$ cat src/rtl/sram_rw_port_initiator.sv
// Ready/valid front end for a single-port RW0 SRAM macro: issues reads and
// byte-masked writes, and returns read data in order through a small response FIFO.
module sram_rw_port_initiator #(
    parameter int ADDR_W     = 10,
    parameter int DATA_W     = 32,
    parameter int MASK_W     = DATA_W / 8,
    parameter int RESP_DEPTH = 2
) (
    input  logic              clock,
    input  logic              reset_n,

    input  logic              req_valid,
    output logic              req_ready,
    input  logic              req_write,
    input  logic [ADDR_W-1:0] req_addr,
    input  logic [MASK_W-1:0] req_wmask,
    input  logic [DATA_W-1:0] req_wdata,

    output logic              resp_valid,
    input  logic              resp_ready,
    output logic [DATA_W-1:0] resp_rdata,

    output logic              RW0_en,
    output logic              RW0_wmode,
    output logic [ADDR_W-1:0] RW0_addr,
    output logic [MASK_W-1:0] RW0_wmask,
    output logic [DATA_W-1:0] RW0_wdata,
    input  logic [DATA_W-1:0] RW0_rdata,

    output logic              idle
);

    localparam int PTR_W = (RESP_DEPTH > 1) ? $clog2(RESP_DEPTH) : 1;
    localparam int CNT_W = $clog2(RESP_DEPTH + 1);

    logic              rd_pend;
    logic [CNT_W-1:0]  count;
    logic [PTR_W-1:0]  wr_ptr;
    logic [PTR_W-1:0]  rd_ptr;
    logic [DATA_W-1:0] fifo_mem [RESP_DEPTH];

    logic              req_fire;
    logic              resp_fire;
    logic              push;
    logic              pop;
    logic [CNT_W:0]    occupancy;

    function automatic logic [PTR_W-1:0] ptr_inc(input logic [PTR_W-1:0] p);
        return (p == PTR_W'(RESP_DEPTH - 1)) ? '0 : p + PTR_W'(1);
    endfunction

    // A read in flight already owns a FIFO slot, so credit counts it alongside stored entries.
    assign occupancy  = {1'b0, count} + {{CNT_W{1'b0}}, rd_pend};
    assign resp_valid = rd_pend || (count != '0);
    assign resp_fire  = resp_valid && resp_ready;
    assign req_ready  = (occupancy < (CNT_W + 1)'(RESP_DEPTH)) || resp_fire;
    assign req_fire   = req_valid && req_ready;

    assign push = rd_pend;
    assign pop  = resp_fire;

    // With an empty FIFO the arriving SRAM word is presented directly, giving one-cycle latency.
    assign resp_rdata = (count == '0) ? RW0_rdata : fifo_mem[rd_ptr];
    assign idle       = !rd_pend && (count == '0) && !resp_valid;

    assign RW0_en    = req_fire;
    assign RW0_wmode = req_write;
    assign RW0_addr  = req_addr;
    assign RW0_wdata = req_wdata;
    assign RW0_wmask = req_write ? req_wmask : '0;

    // NOTE: sequential state uses non-blocking assignments so every register samples pre-edge values.
    always_ff @(posedge clock or negedge reset_n) begin
        if (!reset_n) begin
            rd_pend <= 1'b0;
            count   <= '0;
            wr_ptr  <= '0;
            rd_ptr  <= '0;
        end else begin
            rd_pend <= req_fire && !req_write;
            if (push) wr_ptr <= ptr_inc(wr_ptr);
            if (pop)  rd_ptr <= ptr_inc(rd_ptr);
            case ({push, pop})
                2'b10:   count <= count + CNT_W'(1);
                2'b01:   count <= count - CNT_W'(1);
                default: count <= count;
            endcase
        end
    end

    // NOTE: FIFO storage is not reset; an entry is only read after it has been written.
    always_ff @(posedge clock) begin
        if (push) fifo_mem[wr_ptr] <= RW0_rdata;
    end

    overflow_check: assert property (@(posedge clock) disable iff (!reset_n)
        !(push && (count == CNT_W'(RESP_DEPTH)) && !resp_fire));

endmodule

$ cat config.mk
export PLATFORM = ihp-sg13g2
export DESIGN_NAME = sram_rw_port_initiator
export DESIGN_NICKNAME = d
export VERILOG_FILES = /design/src/rtl/sram_rw_port_initiator.sv
export SDC_FILE = /design/constraint.sdc
export NUM_CORES = 1
export LEC_CHECK = 0
export BUFFER_PORTS_ARGS = -buffer_cell sg13g2_buf_4
export CAP_MARGIN = 30
export CORE_MARGIN = 20
export CORE_UTILIZATION = 50
export CTS_CLUSTER_DIAMETER = 50
export DETAILED_ROUTE_END_ITERATION = 7
export PLACE_DENSITY = 0.81
export SYNTH_ARGS = -nofsm -noshare
export SYNTH_HDL_FRONTEND = slang
export SYNTH_SLANG_ARGS = --single-unit
$ cat constraint.sdc
create_clock -name clock -period 0.9 [get_ports clock]
set_input_delay 0.045 -clock clock [delete_from_list [all_inputs] [get_ports clock]]
set_output_delay 0.045 -clock clock [all_outputs]
set_load 0.02 [all_outputs]
$ cat ihp-sg13g2_excerpts/config.mk
# From ihp-sg13g2/config.mk (excerpt)
# A value set with ?= is a default, which the design's own settings replace.
export DONT_USE_CELLS += \
sg13g2_lgcp_1 \
sg13g2_sighold \
sg13g2_slgcp_1 \
sg13g2_dfrbp_2
export MIN_ROUTING_LAYER    ?= Metal2
export MAX_ROUTING_LAYER    ?= Metal5
$ cat ihp-sg13g2_excerpts/tech.lef
# From ihp-sg13g2/lef/sg13g2_tech.lef (excerpt)
LAYER Metal1
  TYPE ROUTING ;
  DIRECTION HORIZONTAL ;
  PITCH 0.42 ;
  WIDTH 0.16 ;
END Metal1
LAYER Metal2
  TYPE ROUTING ;
  DIRECTION VERTICAL ;
  PITCH 0.48 ;
  WIDTH 0.20 ;
END Metal2
LAYER Metal3
  TYPE ROUTING ;
  DIRECTION HORIZONTAL ;
  PITCH 0.42 ;
  WIDTH 0.20 ;
END Metal3
LAYER Metal4
  TYPE ROUTING ;
  DIRECTION VERTICAL ;
  PITCH 0.48 ;
  WIDTH 0.20 ;
END Metal4
LAYER Metal5
  TYPE ROUTING ;
  DIRECTION HORIZONTAL ;
  PITCH 0.42 ;
  WIDTH 0.20 ;
END Metal5
# From ihp-sg13g2/lef/sg13g2_stdcell.lef (excerpt)
SITE CoreSite
  CLASS CORE ;
  SIZE 0.48 BY 3.78 ;
END CoreSite
$ cat ihp-sg13g2_excerpts/setRC.tcl
# From ihp-sg13g2/setRC.tcl (excerpt)
# Resistance in kohm and capacitance in pF, per um of wire. Final timing uses extracted values instead.
set_layer_rc -layer Metal2 -resistance 2.53519E-03 -capacitance 1.69121E-04
set_layer_rc -layer Metal3 -resistance 1.54329E-03 -capacitance 1.82832E-04
set_layer_rc -layer Metal4 -resistance 6.31424E-04 -capacitance 1.66454E-04
set_layer_rc -layer Metal5 -resistance 6.84051E-04 -capacitance 8.57431E-05
set_wire_rc -signal -resistance 2.07259E-03 -capacitance 1.73072E-04
set_wire_rc -clock -resistance 2.48603E-03 -capacitance 1.44812E-04
$ cat ihp-sg13g2_excerpts/cells.lib
/* An excerpt, not the whole library; the values are those that the flow read. Cells: for some kinds
   of gate, the type with the most instances after synthesis of the first run. It also covers part
   of the worst setup path after layout of the first run. Some of that path's arcs have their delay
   table, in full. The other tables are samples, cut to their first index points. Other cells,
   attributes and tables are omitted. */
/* ihp-sg13g2/lib/sg13g2_stdcell_typ_1p20V_25C.lib */
library (sg13g2_stdcell_typ_1p20V_25C) {
  delay_model : table_lookup;
  capacitive_load_unit (1,pf);
  leakage_power_unit : "1pW";
  time_unit : "1ns";
  voltage_unit : "1V";
  input_threshold_pct_fall : 50;
  input_threshold_pct_rise : 50;
  nom_temperature : 25;
  nom_voltage : 1.2;
  output_threshold_pct_fall : 50;
  output_threshold_pct_rise : 50;
  slew_lower_threshold_pct_fall : 20;
  slew_lower_threshold_pct_rise : 20;
  slew_upper_threshold_pct_fall : 80;
  slew_upper_threshold_pct_rise : 80;
  operating_conditions (sg13g2_stdcell_typ_1p20V_25C) {
    process : 1;
    temperature : 25;
    voltage : 1.2;
  }
  power_lut_template (POWER_7x7ds1) {
    variable_1 : input_transition_time;
    variable_2 : total_output_net_capacitance;
  }
  lu_table_template (TIMING_DELAY_7x7ds1) {
    variable_1 : input_net_transition;
    variable_2 : total_output_net_capacitance;
  }
  power_lut_template (passive_POWER_7x1ds1) {
    variable_1 : input_transition_time;
  }
  cell (sg13g2_a21oi_1) {
    area : 9.072;
    cell_leakage_power : 114.477;
    pin (Y) {
      direction : "output";
      function : "!((A1*A2)+B1)";
      max_capacitance : 0.3;
    }
    pin (A1) {
      direction : "input";
      capacitance : 0.00301392;
    }
    pin (A2) {
      direction : "input";
      capacitance : 0.00304949;
    }
    pin (B1) {
      direction : "input";
      capacitance : 0.00287829;
    }
  }
  cell (sg13g2_buf_1) {
    area : 7.2576;
    cell_leakage_power : 110.317;
    pin (X) {
      direction : "output";
      function : "A";
      max_capacitance : 0.3;
    }
    pin (A) {
      direction : "input";
      capacitance : 0.00226339;
    }
  }
  cell (sg13g2_buf_8) {
    area : 23.5872;
    pin (X) {
      direction : "output";
      function : "A";
      max_capacitance : 2.4;
      timing () {
        related_pin : "A";
        timing_sense : positive_unate;
        timing_type : combinational;
        cell_rise (TIMING_DELAY_7x7ds1) {
          index_1 ("0.0186, 0.0966, 0.174, 0.3294, 0.6408, 1.263, 2.5074");
          index_2 ("0.001, 0.1872, 0.312, 0.5184, 0.864, 1.44, 2.4");
          values ( \
            "0.0558704, 0.128711, 0.172578, 0.244419, 0.365035, 0.565099, 0.898737", \
            "0.0936785, 0.167695, 0.211413, 0.283443, 0.403843, 0.604508, 0.938082", \
            "0.118276, 0.194256, 0.23788, 0.309986, 0.430223, 0.630608, 0.964049", \
            "0.153844, 0.234287, 0.277558, 0.348997, 0.468887, 0.668695, 1.00243", \
            "0.202884, 0.292883, 0.335451, 0.406911, 0.526009, 0.725633, 1.05896", \
            "0.269509, 0.377137, 0.419155, 0.489546, 0.608051, 0.806617, 1.13888", \
            "0.359444, 0.487487, 0.536873, 0.606497, 0.725066, 0.923544, 1.25452" \
          );
        }
      }
    }
    pin (A) {
      direction : "input";
      capacitance : 0.00856578;
    }
  }
  cell (sg13g2_dfrbpq_1) {
    area : 48.9888;
    cell_leakage_power : 510.516;
    pin (Q) {
      direction : "output";
      function : "IQ";
      max_capacitance : 0.3;
    }
    pin (CLK) {
      direction : "input";
      capacitance : 0.00276968;
      internal_power () {
        rise_power (passive_POWER_7x1ds1) {
          index_1 ("0.0186, 0.0966, 0.174");
          values ( \
            "0.0110468, 0.0106605, 0.0106869" \
          );
        }
      }
    }
    pin (D) {
      direction : "input";
      capacitance : 0.00141962;
    }
    pin (RESET_B) {
      direction : "input";
      capacitance : 0.00508666;
    }
    ff (IQ,IQN) {
      clear : "RESET_B'";
      clocked_on : "CLK";
      next_state : "D";
    }
  }
  cell (sg13g2_mux2_1) {
    area : 18.144;
    cell_leakage_power : 246.339;
    pin (X) {
      direction : "output";
      function : "(!S*A0)+(S*A1)";
      max_capacitance : 0.3;
      internal_power () {
        related_pin : "S";
        rise_power (POWER_7x7ds1) {
          index_1 ("0.0186, 0.0966");
          index_2 ("0.001, 0.0234, 0.039");
          values ( \
            "0.00907677, 0.00945737, 0.00948487", \
            "0.00898543, 0.00934673, 0.00940513" \
          );
        }
      }
    }
    pin (A0) {
      direction : "input";
      capacitance : 0.00278055;
    }
    pin (A1) {
      direction : "input";
      capacitance : 0.00288461;
    }
    pin (S) {
      direction : "input";
      capacitance : 0.00505031;
    }
  }
  cell (sg13g2_nand2_2) {
    area : 10.8864;
    pin (Y) {
      direction : "output";
      function : "!(A*B)";
      max_capacitance : 0.6;
      timing () {
        related_pin : "A";
        timing_sense : negative_unate;
        timing_type : combinational;
        cell_fall (TIMING_DELAY_7x7ds1) {
          index_1 ("0.0186, 0.0966, 0.174, 0.3294, 0.6408, 1.263, 2.5074");
          index_2 ("0.001, 0.0468, 0.078, 0.1296, 0.216, 0.36, 0.6");
          values ( \
            "0.027759, 0.128487, 0.194985, 0.3049, 0.488909, 0.795165, 1.30555", \
            "0.0486642, 0.169885, 0.237191, 0.347275, 0.531201, 0.837848, 1.34838", \
            "0.0604594, 0.205843, 0.277278, 0.388975, 0.572965, 0.879277, 1.39052", \
            "0.0763355, 0.262417, 0.345925, 0.467489, 0.655471, 0.962134, 1.4726", \
            "0.099341, 0.346731, 0.452737, 0.598365, 0.809961, 1.12933, 1.64114", \
            "0.131764, 0.467953, 0.607116, 0.796369, 1.05556, 1.42464, 1.97195", \
            "0.178595, 0.631576, 0.82412, 1.07624, 1.41814, 1.88283, 2.53313" \
          );
        }
      }
    }
    pin (A) {
      direction : "input";
      capacitance : 0.00559162;
    }
    pin (B) {
      direction : "input";
      capacitance : 0.00571313;
    }
  }
}
Cells and area after synthesis of the first run, for the excerpt's cell types
{"cell_type": "dfrbpq_1", "n": 69, "area_um2": 3380.2}
{"cell_type": "mux2_1", "n": 62, "area_um2": 1124.9}
{"cell_type": "buf_1", "n": 44, "area_um2": 319.3}
{"cell_type": "a21oi_1", "n": 35, "area_um2": 317.5}
{"cell_type": "buf_8", "n": 10, "area_um2": 235.9}
{"cell_type": "nand2_2", "n": 1, "area_um2": 10.9}
{"cell_type": "other types (16)", "n": 132, "area_um2": 1320.9}
{"cell_type": "total", "n": 353, "area_um2": 6709.7}

Worst setup path after layout of the first run, arc by arc
Loads are pin plus wire capacitance. Wire resistance can move a delay away from a plain table lookup.
{"block": "layout_path_start", "kind": "reg-to-output", "launch_clk_at_ns": 0.3295}
{"cell_type": "dfrbpq_2", "pins": "CLK -> Q", "edges": "rise -> fall", "input_wire_delay_ns": 0.0000, "input_slew_ns": 0.0317, "fanout": 2, "load_pF": 0.0110, "cell_delay_ns": 0.1868}
{"cell_type": "nor2_2", "pins": "A -> Y", "edges": "fall -> rise", "input_wire_delay_ns": 0.0001, "input_slew_ns": 0.0304, "fanout": 2, "load_pF": 0.0214, "cell_delay_ns": 0.1047}
{"cell_type": "buf_8", "pins": "A -> X", "edges": "rise -> rise", "input_wire_delay_ns": 0.0003, "input_slew_ns": 0.1040, "fanout": 7, "load_pF": 0.0774, "cell_delay_ns": 0.1255}
{"cell_type": "buf_2", "pins": "A -> X", "edges": "rise -> rise", "input_wire_delay_ns": 0.0022, "input_slew_ns": 0.0529, "fanout": 1, "load_pF": 0.0132, "cell_delay_ns": 0.0912}
{"cell_type": "buf_8", "pins": "A -> X", "edges": "rise -> rise", "input_wire_delay_ns": 0.0002, "input_slew_ns": 0.0385, "fanout": 2, "load_pF": 0.0176, "cell_delay_ns": 0.0720}
{"cell_type": "nand2_2", "pins": "A -> Y", "edges": "rise -> fall", "input_wire_delay_ns": 0.0004, "input_slew_ns": 0.0229, "fanout": 1, "load_pF": 0.0105, "cell_delay_ns": 0.0499}
{"cell_type": "o21ai_1", "pins": "B1 -> Y", "edges": "fall -> rise", "input_wire_delay_ns": 0.0002, "input_slew_ns": 0.0431, "fanout": 1, "load_pF": 0.0076, "cell_delay_ns": 0.0582}
{"cell_type": "buf_4", "pins": "A -> X", "edges": "rise -> rise", "input_wire_delay_ns": 0.0001, "input_slew_ns": 0.1079, "fanout": 1, "load_pF": 0.0316, "cell_delay_ns": 0.1419}
{"block": "layout_path_end", "arrival_ns": 1.1642, "required_ns": 0.8550, "slack_ns": -0.3092}

==> flow_metrics.tcl, run 1 <==
set metrics [dict create \
    min_period_ns 1.21 \
    clock_path_buffers 2 \
    fmax_mhz 827 \
    initial_core_util_pct 52.9 \
    synth_cell_type_count 22 \
    ir_drop_mv 18.6 \
    grt_setup_unrepaired "true" \
    p_per_area_nw_per_um2 1430 \
    grt.total_usage_pct 7.52 \
    grt_pass1_vias 3117 \
    cp.required_ns 0.85 \
    coreArea_um2 12700 \
    cts_sinks 69 \
    viasPerCell 5.34 \
    layout_common_cells "buf_4 (83), dfrbpq_1 (65), tiehi (64), mux2_1 (62), buf_8 (46)" \
    stdcell_count 566 \
    maxSlewHeadroom_pct 92.4 \
    setup_viol 39 \
    final_common_cell "buf_4" \
    worst_slack_ns -0.309 \
    drtIter0Drc 156 \
    die_area_um2 24300 \
    fin_nets 640 \
    placed_cells 476 \
    r2r_cells 8 \
    cts.htree.levels 4 \
    hold_viol_final 0 \
    rows 29 \
    synth_top_area_share_pct 50.4 \
    placed_area_um2 8080 \
    gp_congestion 0.528 \
    ys_seq_area_share_pct 50.4 \
    criticalPathCategory "reg -> out" \
    die_y_um 156 \
    io_pins 166 \
    slew_violations 0 \
    cp.arrival_ns 1.16 \
    ys.warnings.count 1 \
    violations "fanout limit, setup timing" \
    drc 0 \
    drv_fanout 1 \
    vias 3024 \
    path_max_fanout 7 \
    synthTopCellsByArea "dfrbpq_1 (50%), mux2_1 (17%), buf_1 (4.8%), a21oi_1 (4.7%), nor2b_1 (4.6%)" \
    port_buffers 81 \
    antenna_found_initial 0 \
    dp_hpwl_um 8990 \
    fin_crit_sh_pct 134 \
    cts_made_buffers 17 \
    finalClockSkew_ns 0.00364 \
    tapCellCount 0 \
    netlist_instances 353 \
    hold_depth 0 \
    synth-seq-cells 69 \
    fin_area_um2 10300 \
    clk_pin_slew_ns 0.03 \
    hp-class "in -> out" \
    cp-start-kind "flop" \
    hold_start "req_wdata[8]" \
    syn_area_um2 6710 \
    ant_nets 0 \
    insertion_delay_ns 0.33 \
    dr.pass1.iters 4 \
    status "complete, but fails checks" \
    cts_tree "done" \
    grt_max_degree 17 \
    yosys.area.top_type "dfrbpq_1" \
    ctsRootBufferMaster "buf_4" \
    r2r_slack_ns -0.04 \
    tightest_slew_ns 0.191 \
    r2r-end "rd_ptr" \
    n_antenna_cell 0 \
    cap_violations 0 \
    drive_gt1_share_pct 37.3 \
    avgSynthCellArea_um2 19.0 \
    wl_per_cell_um 25.5 \
    hold_end "RW0_wdata[8]" \
    endpoint_kind "output port" \
    leakage_uw 0.277 \
    grt_first_pass_wirelength_um 20400 \
    drt_wl_total_um 14400 \
    gr-total-overflow 0 \
    r2r-start "count[1]" \
    die_x_um 156 \
    area_growth_pct 52.9 \
]
[cells by family (layout without fill, tap and decap cells)]
logic type | Yosys count | count (layout) | share of synthesized area [%]
other | 1 | 64 | 0.108
AND/OR/NAND/NOR | 79 | 79 | 9.79
buffers and inverters | 67 | 217 | 12.2
XOR/XNOR | 3 | 3 | 0.649
multiplexers | 64 | 64 | 17.4
flip-flops | 69 | 69 | 50.4
AO/OA/AOI/OAI | 70 | 70 | 9.55
[what timing repair did]
item                                   4_1_cts  5_1_grt
gates resized for setup                     56       78
hold buffers                                36        0
endpoints found under the hold margin       73        0
setup buffers                                5       24
pin swaps                                   17       35
setup endpoints to repair                   36       69
[worst max path at each step]
| stage | from | to | slack [ns] | cells past startpoint |
|---|---|---|---|---|
| 6_report | count[1] | resp_rdata[5] | -0.31 | 7 |
| 3_3_place_gp | count[1] | resp_rdata[14] | 0.004 | 6 |
| 5_1_grt | count[0] | resp_rdata[22] | -0.38 | 7 |
| 2_1_floorplan | count[0] | rd_ptr | 0.04 | 5 |
| 3_5_place_dp | count[1] | resp_rdata[14] | -0.02 | 6 |
| 4_1_cts | count[0] | resp_rdata[17] | -0.25 | 7 |
[sequential cells by signal, summed over array words and instances (netlist names)]
register  cells
count         2
fifo_mem     64
push          1
rd_ptr        1
wr_ptr        1
[where the power goes]
group	internal, uW	switching [uW]
registers	6170	547
clock network	1370	875
logic	3540	2200
total	11100	3620
[routing by layer]
metal,part of all wire (%),wire length [um],GRT usage [%]
Metal3,39,5590,10.9
Metal4,1.8,267,0.171
Metal5,0,0,0
Metal2,59,8600,20.1
[critical path, cell delays in order (launching register included)]
cell and delay [ns]:
dfrbpq_2 0.19, nor2_2 0.10, buf_8 0.13, buf_2 0.09, buf_8 0.07, nand2_2 0.05
o21ai_1 0.06, buf_4 0.14
[synthesized netlist by cell type (all sizes together)]
cell    instances
nand2          33
o21ai          34
buf            65
tiehi           1
nor2b          35
a21oi          35
mux2           64
xor2            3
nor2            4
and2            5
nand2b          1
dfrbpq         69
a221oi          1
or2             1
inv             2
[area by class of cell]
class / instances / area (um^2)
Sequential cell: 69 / 3390
Timing Repair Buffer: 187 / 3250
Multi-Input combinational cell: 216 / 2690
Fill cell: 431 / 2420
Tie cell: 64 / 464
Clock buffer: 17 / 392
Clock inverter: 11 / 59.9
Inverter: 2 / 12.7
[per-stage QoR]
| stage | power, uW | util [%] | worst slack, ns | setup TNS, ns | hold WS, ns |
|---|---|---|---|---|---|
| global route | 15300 | 80.9 | -0.379 | -11.79 | 0.0902 |
| CTS | 13700 | 75.1 | -0.251 | -7.58 | 0.0901 |
| finish | 14700 | 80.9 | -0.309 | -8.29 | 0.0900 |
| global placement | 10700 | 63.7 | 0.00395 | 0 | 0.0901 |
| detailed placement | 10800 | 63.7 | -0.0232 | -0.0698 | 0.0901 |
| floorplan | 9420 | - | 0.0389 | 0 | 0.101 |
(Power assumes the default switching activity.)
==> run 2: changes to the inputs <==
Settings changed: CORE_MARGIN 20 to 25, SETUP_SLACK_MARGIN set to 0.3.
==> flow_metrics.tcl, run 2 (synthesis gave the netlist of run 1 again) <==
set metrics [dict create \
    status "complete, but fails checks" \
    violations "hold timing, fanout limit, setup timing" \
    clock_path_buffers 2 \
    maxSlewHeadroom_pct 92.4 \
    tapCellCount 0 \
    hp-class "in -> reg" \
    io_pins 166 \
    dr.pass1.iters 4 \
    drc 0 \
    coreArea_um2 13100 \
    cp.required_ns 0.85 \
    largest_register_ffs 64 \
    cap_violations 0 \
    wl_per_cell_um 25.8 \
    dp_hpwl_um 9510 \
    ctsRootBufferMaster "buf_4" \
    fin_nets 635 \
    port_buffers 81 \
    gr-total-overflow 0 \
    fmax_mhz 844 \
    cts.htree.levels 4 \
    initial_core_util_pct 51.4 \
    cp-start-kind "flop" \
    grt_pass1_vias 3124 \
    area_growth_pct 51.3 \
    final_common_cell "buf_4" \
    cts_made_buffers 17 \
    worst_hold_slack_ns -0.0479 \
    vias 2970 \
    cts_tree "done" \
    stdcell_count 565 \
    cts_sinks 69 \
    hold_viol_final 1 \
    reg_top3 "fifo_mem (64), count (2)" \
    slew_violations 0 \
    drtIter0Drc 164 \
    die_x_um 166 \
    layout_common_cells "buf_4 (82), dfrbpq_1 (65), tiehi (64), mux2_1 (62), buf_8 (45)" \
    insertion_delay_ns 0.33 \
    antenna_found_initial 0 \
    tightest_slew_ns 0.190 \
    drive_gt1_share_pct 35.0 \
    viasPerCell 5.26 \
    ctsHoldBuffers 35 \
    setup_viol 65 \
    placed_cells 471 \
    clk_pin_slew_ns 0.03 \
    grt_setup_unrepaired "true" \
    grt.total_usage_pct 6.88 \
    p_per_area_nw_per_um2 1410 \
    regMostFlops "fifo_mem" \
    ir_drop_mv 34.8 \
    grt_first_pass_wirelength_um 21500 \
    grt_max_degree 17 \
    die_area_um2 27500 \
    criticalPathCategory "reg -> out" \
    ant_nets 0 \
    worst_slack_ns -0.284 \
    drt_wl_total_um 14600 \
    min_period_ns 1.18 \
    die_y_um 166 \
    n_antenna_cell 0 \
    path_max_fanout 8 \
    drv_fanout 1 \
    fin_crit_sh_pct 132 \
    finalClockSkew_ns 0.00476 \
    rows 30 \
    gp_congestion 0.511 \
    leakage_uw 0.299 \
    cp.arrival_ns 1.14 \
    endpoint_kind "output port" \
]
-- run 2: final timing paths --
path	start	to	slack [ns]	cells after the start
worst max-delay path	rd_ptr	resp_rdata[29]	-0.28	6
worst min-delay path	req_valid	push	-0.05	4
worst max register to register	count[1]	rd_ptr	-0.06	8
worst min register to register	fifo_mem[0][12]	fifo_mem[0][12]	0.32	1
max in group asynchronous	reset_n	wr_ptr	0.60	2
min in group asynchronous	reset_n	count[1]	0.28	2
-- run 2: metrics by stage --
step	utilization [%]	TNS (ns)	area, um^2	worst slack, ns	power (uW)
floorplan	-	0	7410	0.0898	9850
global placement	61.4	0	8020	0.0470	10700
detailed placement	61.4	-0.0122	8020	-0.0122	10800
CTS	73.7	-7.52	9630	-0.232	13800
global route	77.7	-12.70	10200	-0.389	15000
finish	77.7	-7.82	10200	-0.284	14300
-- run 2: cell type report --
class | count | area (um^2)
Sequential cell | 69 | 3390
Timing Repair Buffer | 182 | 3140
Fill cell | 491 | 2910
Multi-Input combinational cell | 216 | 2670
Tie cell | 64 | 464
Clock buffer | 21 | 421
Clock inverter | 11 | 59.9
Inverter | 2 | 12.7
-- run 2: routing by layer --
metal / up-vias / global-route usage [%] / routed length [um]
Metal1: 1561 / - / -
Metal5: - / 0 / 0
Metal3: 48 / 9.93 / 5830
Metal4: 0 / 0 / 279
Metal2: 1361 / 18.5 / 8440
-- run 2: where the power goes --
group	internal [uW]	total, uW	switching [uW]
clock	1420	2330	910
sequential	6170	6710	541
combinational	3160	5250	2080
-- run 2: worst max-delay path, cell delays in order (launching register included) --
cell and delay [ns]:
dfrbpq_2 0.20, buf_8 0.09, buf_2 0.11, nor2b_1 0.11, a21oi_1 0.07, o21ai_1 0.10
buf_4 0.12
-- run 2: timing repair --
item | in CTS | in global routing
setup buffers | 12 | 15
pin swaps | 24 | 18
endpoints found under the hold margin | 73 | 1
resized for setup | 66 | 48
setup endpoints to repair | 104 | 104
==> run 3: changes to the inputs <==
Settings changed: ABC_AREA set to 1, CORE_UTILIZATION 50 to 51, SETUP_SLACK_MARGIN 0.3 to 0.5.
==> flow_metrics.tcl, run 3 <==
set metrics [dict create \
    status "complete, but fails checks" \
    violations "hold timing, fanout limit, setup timing" \
    synth-seq-cells 69 \
    regMostFlops "fifo_mem" \
    ys_seq_area_share_pct 45.8 \
    initial_core_util_pct 52.7 \
    cp.required_ns 0.85 \
    r2r-start "count[1]" \
    synthTopCellsByCount "nand2_1 (110), dfrbpq_1 (69), o21ai_1 (64)" \
    die_y_um 170 \
    cp_cell_sequence "nor2_2, buf_8, buf_8, a21oi_2, a21oi_2, buf_8" \
    highest_layer "Metal4" \
    largest_register_ffs 64 \
    wl_per_cell_um 23.7 \
    path_max_fanout 8 \
    cp-start-kind "flop" \
    ctsRootBufferMaster "buf_4" \
    reg_top3 "fifo_mem (64), count (2)" \
    io_pins 166 \
    crit_start "count[1]" \
    layout_common_cells "nand2_1 (89), buf_8 (83)" \
    cpMostUsedCell "buf_8" \
    leakage_uw 0.324 \
    synthTopCellsByArea "dfrbpq_1 (46%), a21oi_2 (12%), nand2_1 (11%), o21ai_1 (7.9%), buf_8 (5.4%)" \
    criticalPathCategory "reg -> out" \
    fin_nets 732 \
    clk_pin_slew_ns 0.03 \
    wl_metal3_um 6140 \
    rows 31 \
    endpoint_kind "output port" \
    drtIter0Drc 171 \
    grt_first_pass_wirelength_um 24000 \
    synth_cell_type_count 22 \
    drt_wl_total_um 15700 \
    syn_area_um2 7380 \
    fmax_mhz 864 \
    route.metal4.wl_um 223 \
    cap_violations 0 \
    synth_top_area_share_pct 45.8 \
    min_period_ns 1.16 \
    grt_setup_unrepaired "true" \
    synth_top_flop_cell "dfrbpq_1" \
    multi_input_area_um2 2900 \
    grt.total_usage_pct 7.38 \
    area_growth_pct 47.0 \
    yosys.area.top_type "dfrbpq_1" \
    tapCellCount 0 \
    synth_most_common_cell "nand2_1" \
    drv_fanout 1 \
    vias 3471 \
    cts_tree "done" \
    tightest_slew_ns 0.203 \
    coreArea_um2 14000 \
    critPathMaxStageDelay_ns 0.20 \
    maxSlewHeadroom_pct 91.9 \
    ant_nets 0 \
    insertion_delay_ns 0.35 \
    grt_max_degree 17 \
    avgSynthCellArea_um2 15.7 \
    dp_hpwl_um 11100 \
    fin_crit_sh_pct 129 \
    cts_made_buffers 17 \
    netlist_instances 470 \
    drc 0 \
    cts.htree.levels 4 \
    final_common_cell "nand2_1" \
    clock_path_buffers 2 \
    fin_area_um2 10800 \
    die_area_um2 29000 \
    slew_violations 0 \
    hold_viol_final 41 \
    cts_sinks 69 \
    ir_drop_mv 33.1 \
    worst_hold_slack_ns -0.113 \
    cp.arrival_ns 1.11 \
    hold_start "req_valid" \
    gr-total-overflow 0 \
    placed_area_um2 8630 \
    die_x_um 170 \
    setup_viol 40 \
    area.sequential_um2 3390 \
    dr.pass1.iters 4 \
    viasPerCell 5.24 \
    p_per_area_nw_per_um2 1690 \
    hp-class "in -> reg" \
    n_antenna_cell 0 \
    drive_gt1_share_pct 43.7 \
    gp_congestion 0.518 \
    port_buffers 81 \
    finalClockSkew_ns 0.00627 \
    worst_slack_ns -0.258 \
    grt_pass1_vias 3629 \
    wl_metal2_um 9350 \
    crit_path_top_delay_cell "dfrbpq_2" \
    n_fill_cell 550 \
    ys.warnings.count 1 \
    antenna_found_initial 0 \
]
run 3: cell count changes after synthesis, sizes merged, moves of 5 or more:
| cell | previous run | this run |
|---|---|---|
| nor2 | 4 | 36 |
| a21oi | 35 | 65 |
| o21ai | 34 | 64 |
| nand2 | 33 | 112 |
| and2 | 5 | 0 |
| mux2 | 64 | 0 |
| buf | 65 | 71 |
| nor2b | 35 | 1 |
| inv | 2 | 43 |
run 3: per-layer routing:
layer,track usage (%),up-vias
Metal5,0,-
Metal2,20.2,1580
Metal4,0.235,0
Metal3,10.3,62
Metal1,-,1829
run 3: repair_timing:
| action | 4_1_cts | 5_1_grt |
|---|---|---|
| pin swaps | 13 | 14 |
| hold buffers | 7 | 7 |
| gates resized for setup | 136 | 24 |
| hold endpoints to repair | 70 | 55 |
| setup endpoints to repair | 105 | 105 |
| setup buffers | 22 | 3 |
run 3: worst max-delay path: cells and delay by family, from the launching register on:
family	cells	cell delay [ns]
buf+inv	3	0.31
compound gates	2	0.14
simple gates	1	0.12
flops	1	0.20
run 3: cell type report:
cell class / count / area share [%]
Sequential cell: 69 / 31.3
Timing Repair Buffer: 168 / 31.1
Multi-Input combinational cell: 286 / 26.7
Tie cell: 64 / 4.28
Clock buffer: 21 / 3.88
Inverter: 43 / 2.23
Clock inverter: 11 / 0.552
run 3: cells by family after synthesis:
group | share of synthesized area (%)
AND/OR/NAND/NOR | 17.1
AO/OA/AOI/OAI | 20.3
buffers and inverters | 16.3
flip-flops | 45.8
XOR/XNOR | 0.394
other | 0.0984
run 3: worst paths after layout:
path / end / slack, ns / cells after the start
max: resp_rdata[17] / -0.26 / 6
min: push / -0.11 / 3
max reg2reg: count[0] / -0.02 / 9
min reg2reg: fifo_mem[0][24] / 0.29 / 2
max in group asynchronous: push / 0.60 / 2
min in group asynchronous: wr_ptr / 0.28 / 2
run 3: where the power goes:
group | internal [uW] | total [uW] | switching, uW
logic | 5020 | 9140 | 4120
clock network | 1430 | 2340 | 912
registers | 6170 | 6820 | 652
total | 12600 | 18300 | 5680
run 3: per-stage QoR:
| step | TNS (ns) | worst slack, ns | cells | power, uW | util [%] |
|---|---|---|---|---|---|
| after global routing | -11.10 | -0.320 | 662 | 19200 | 77.4 |
| after detailed placement | 0 | 0.0401 | 591 | 13300 | 61.6 |
| final | -7.80 | -0.258 | 662 | 18300 | 77.4 |
| after CTS | -7.87 | -0.259 | 652 | 18100 | 75.3 |
| after global placement | 0 | 0.0882 | 591 | 13100 | 61.6 |
| after floorplan | 0 | 0.205 | 533 | 11000 | - |
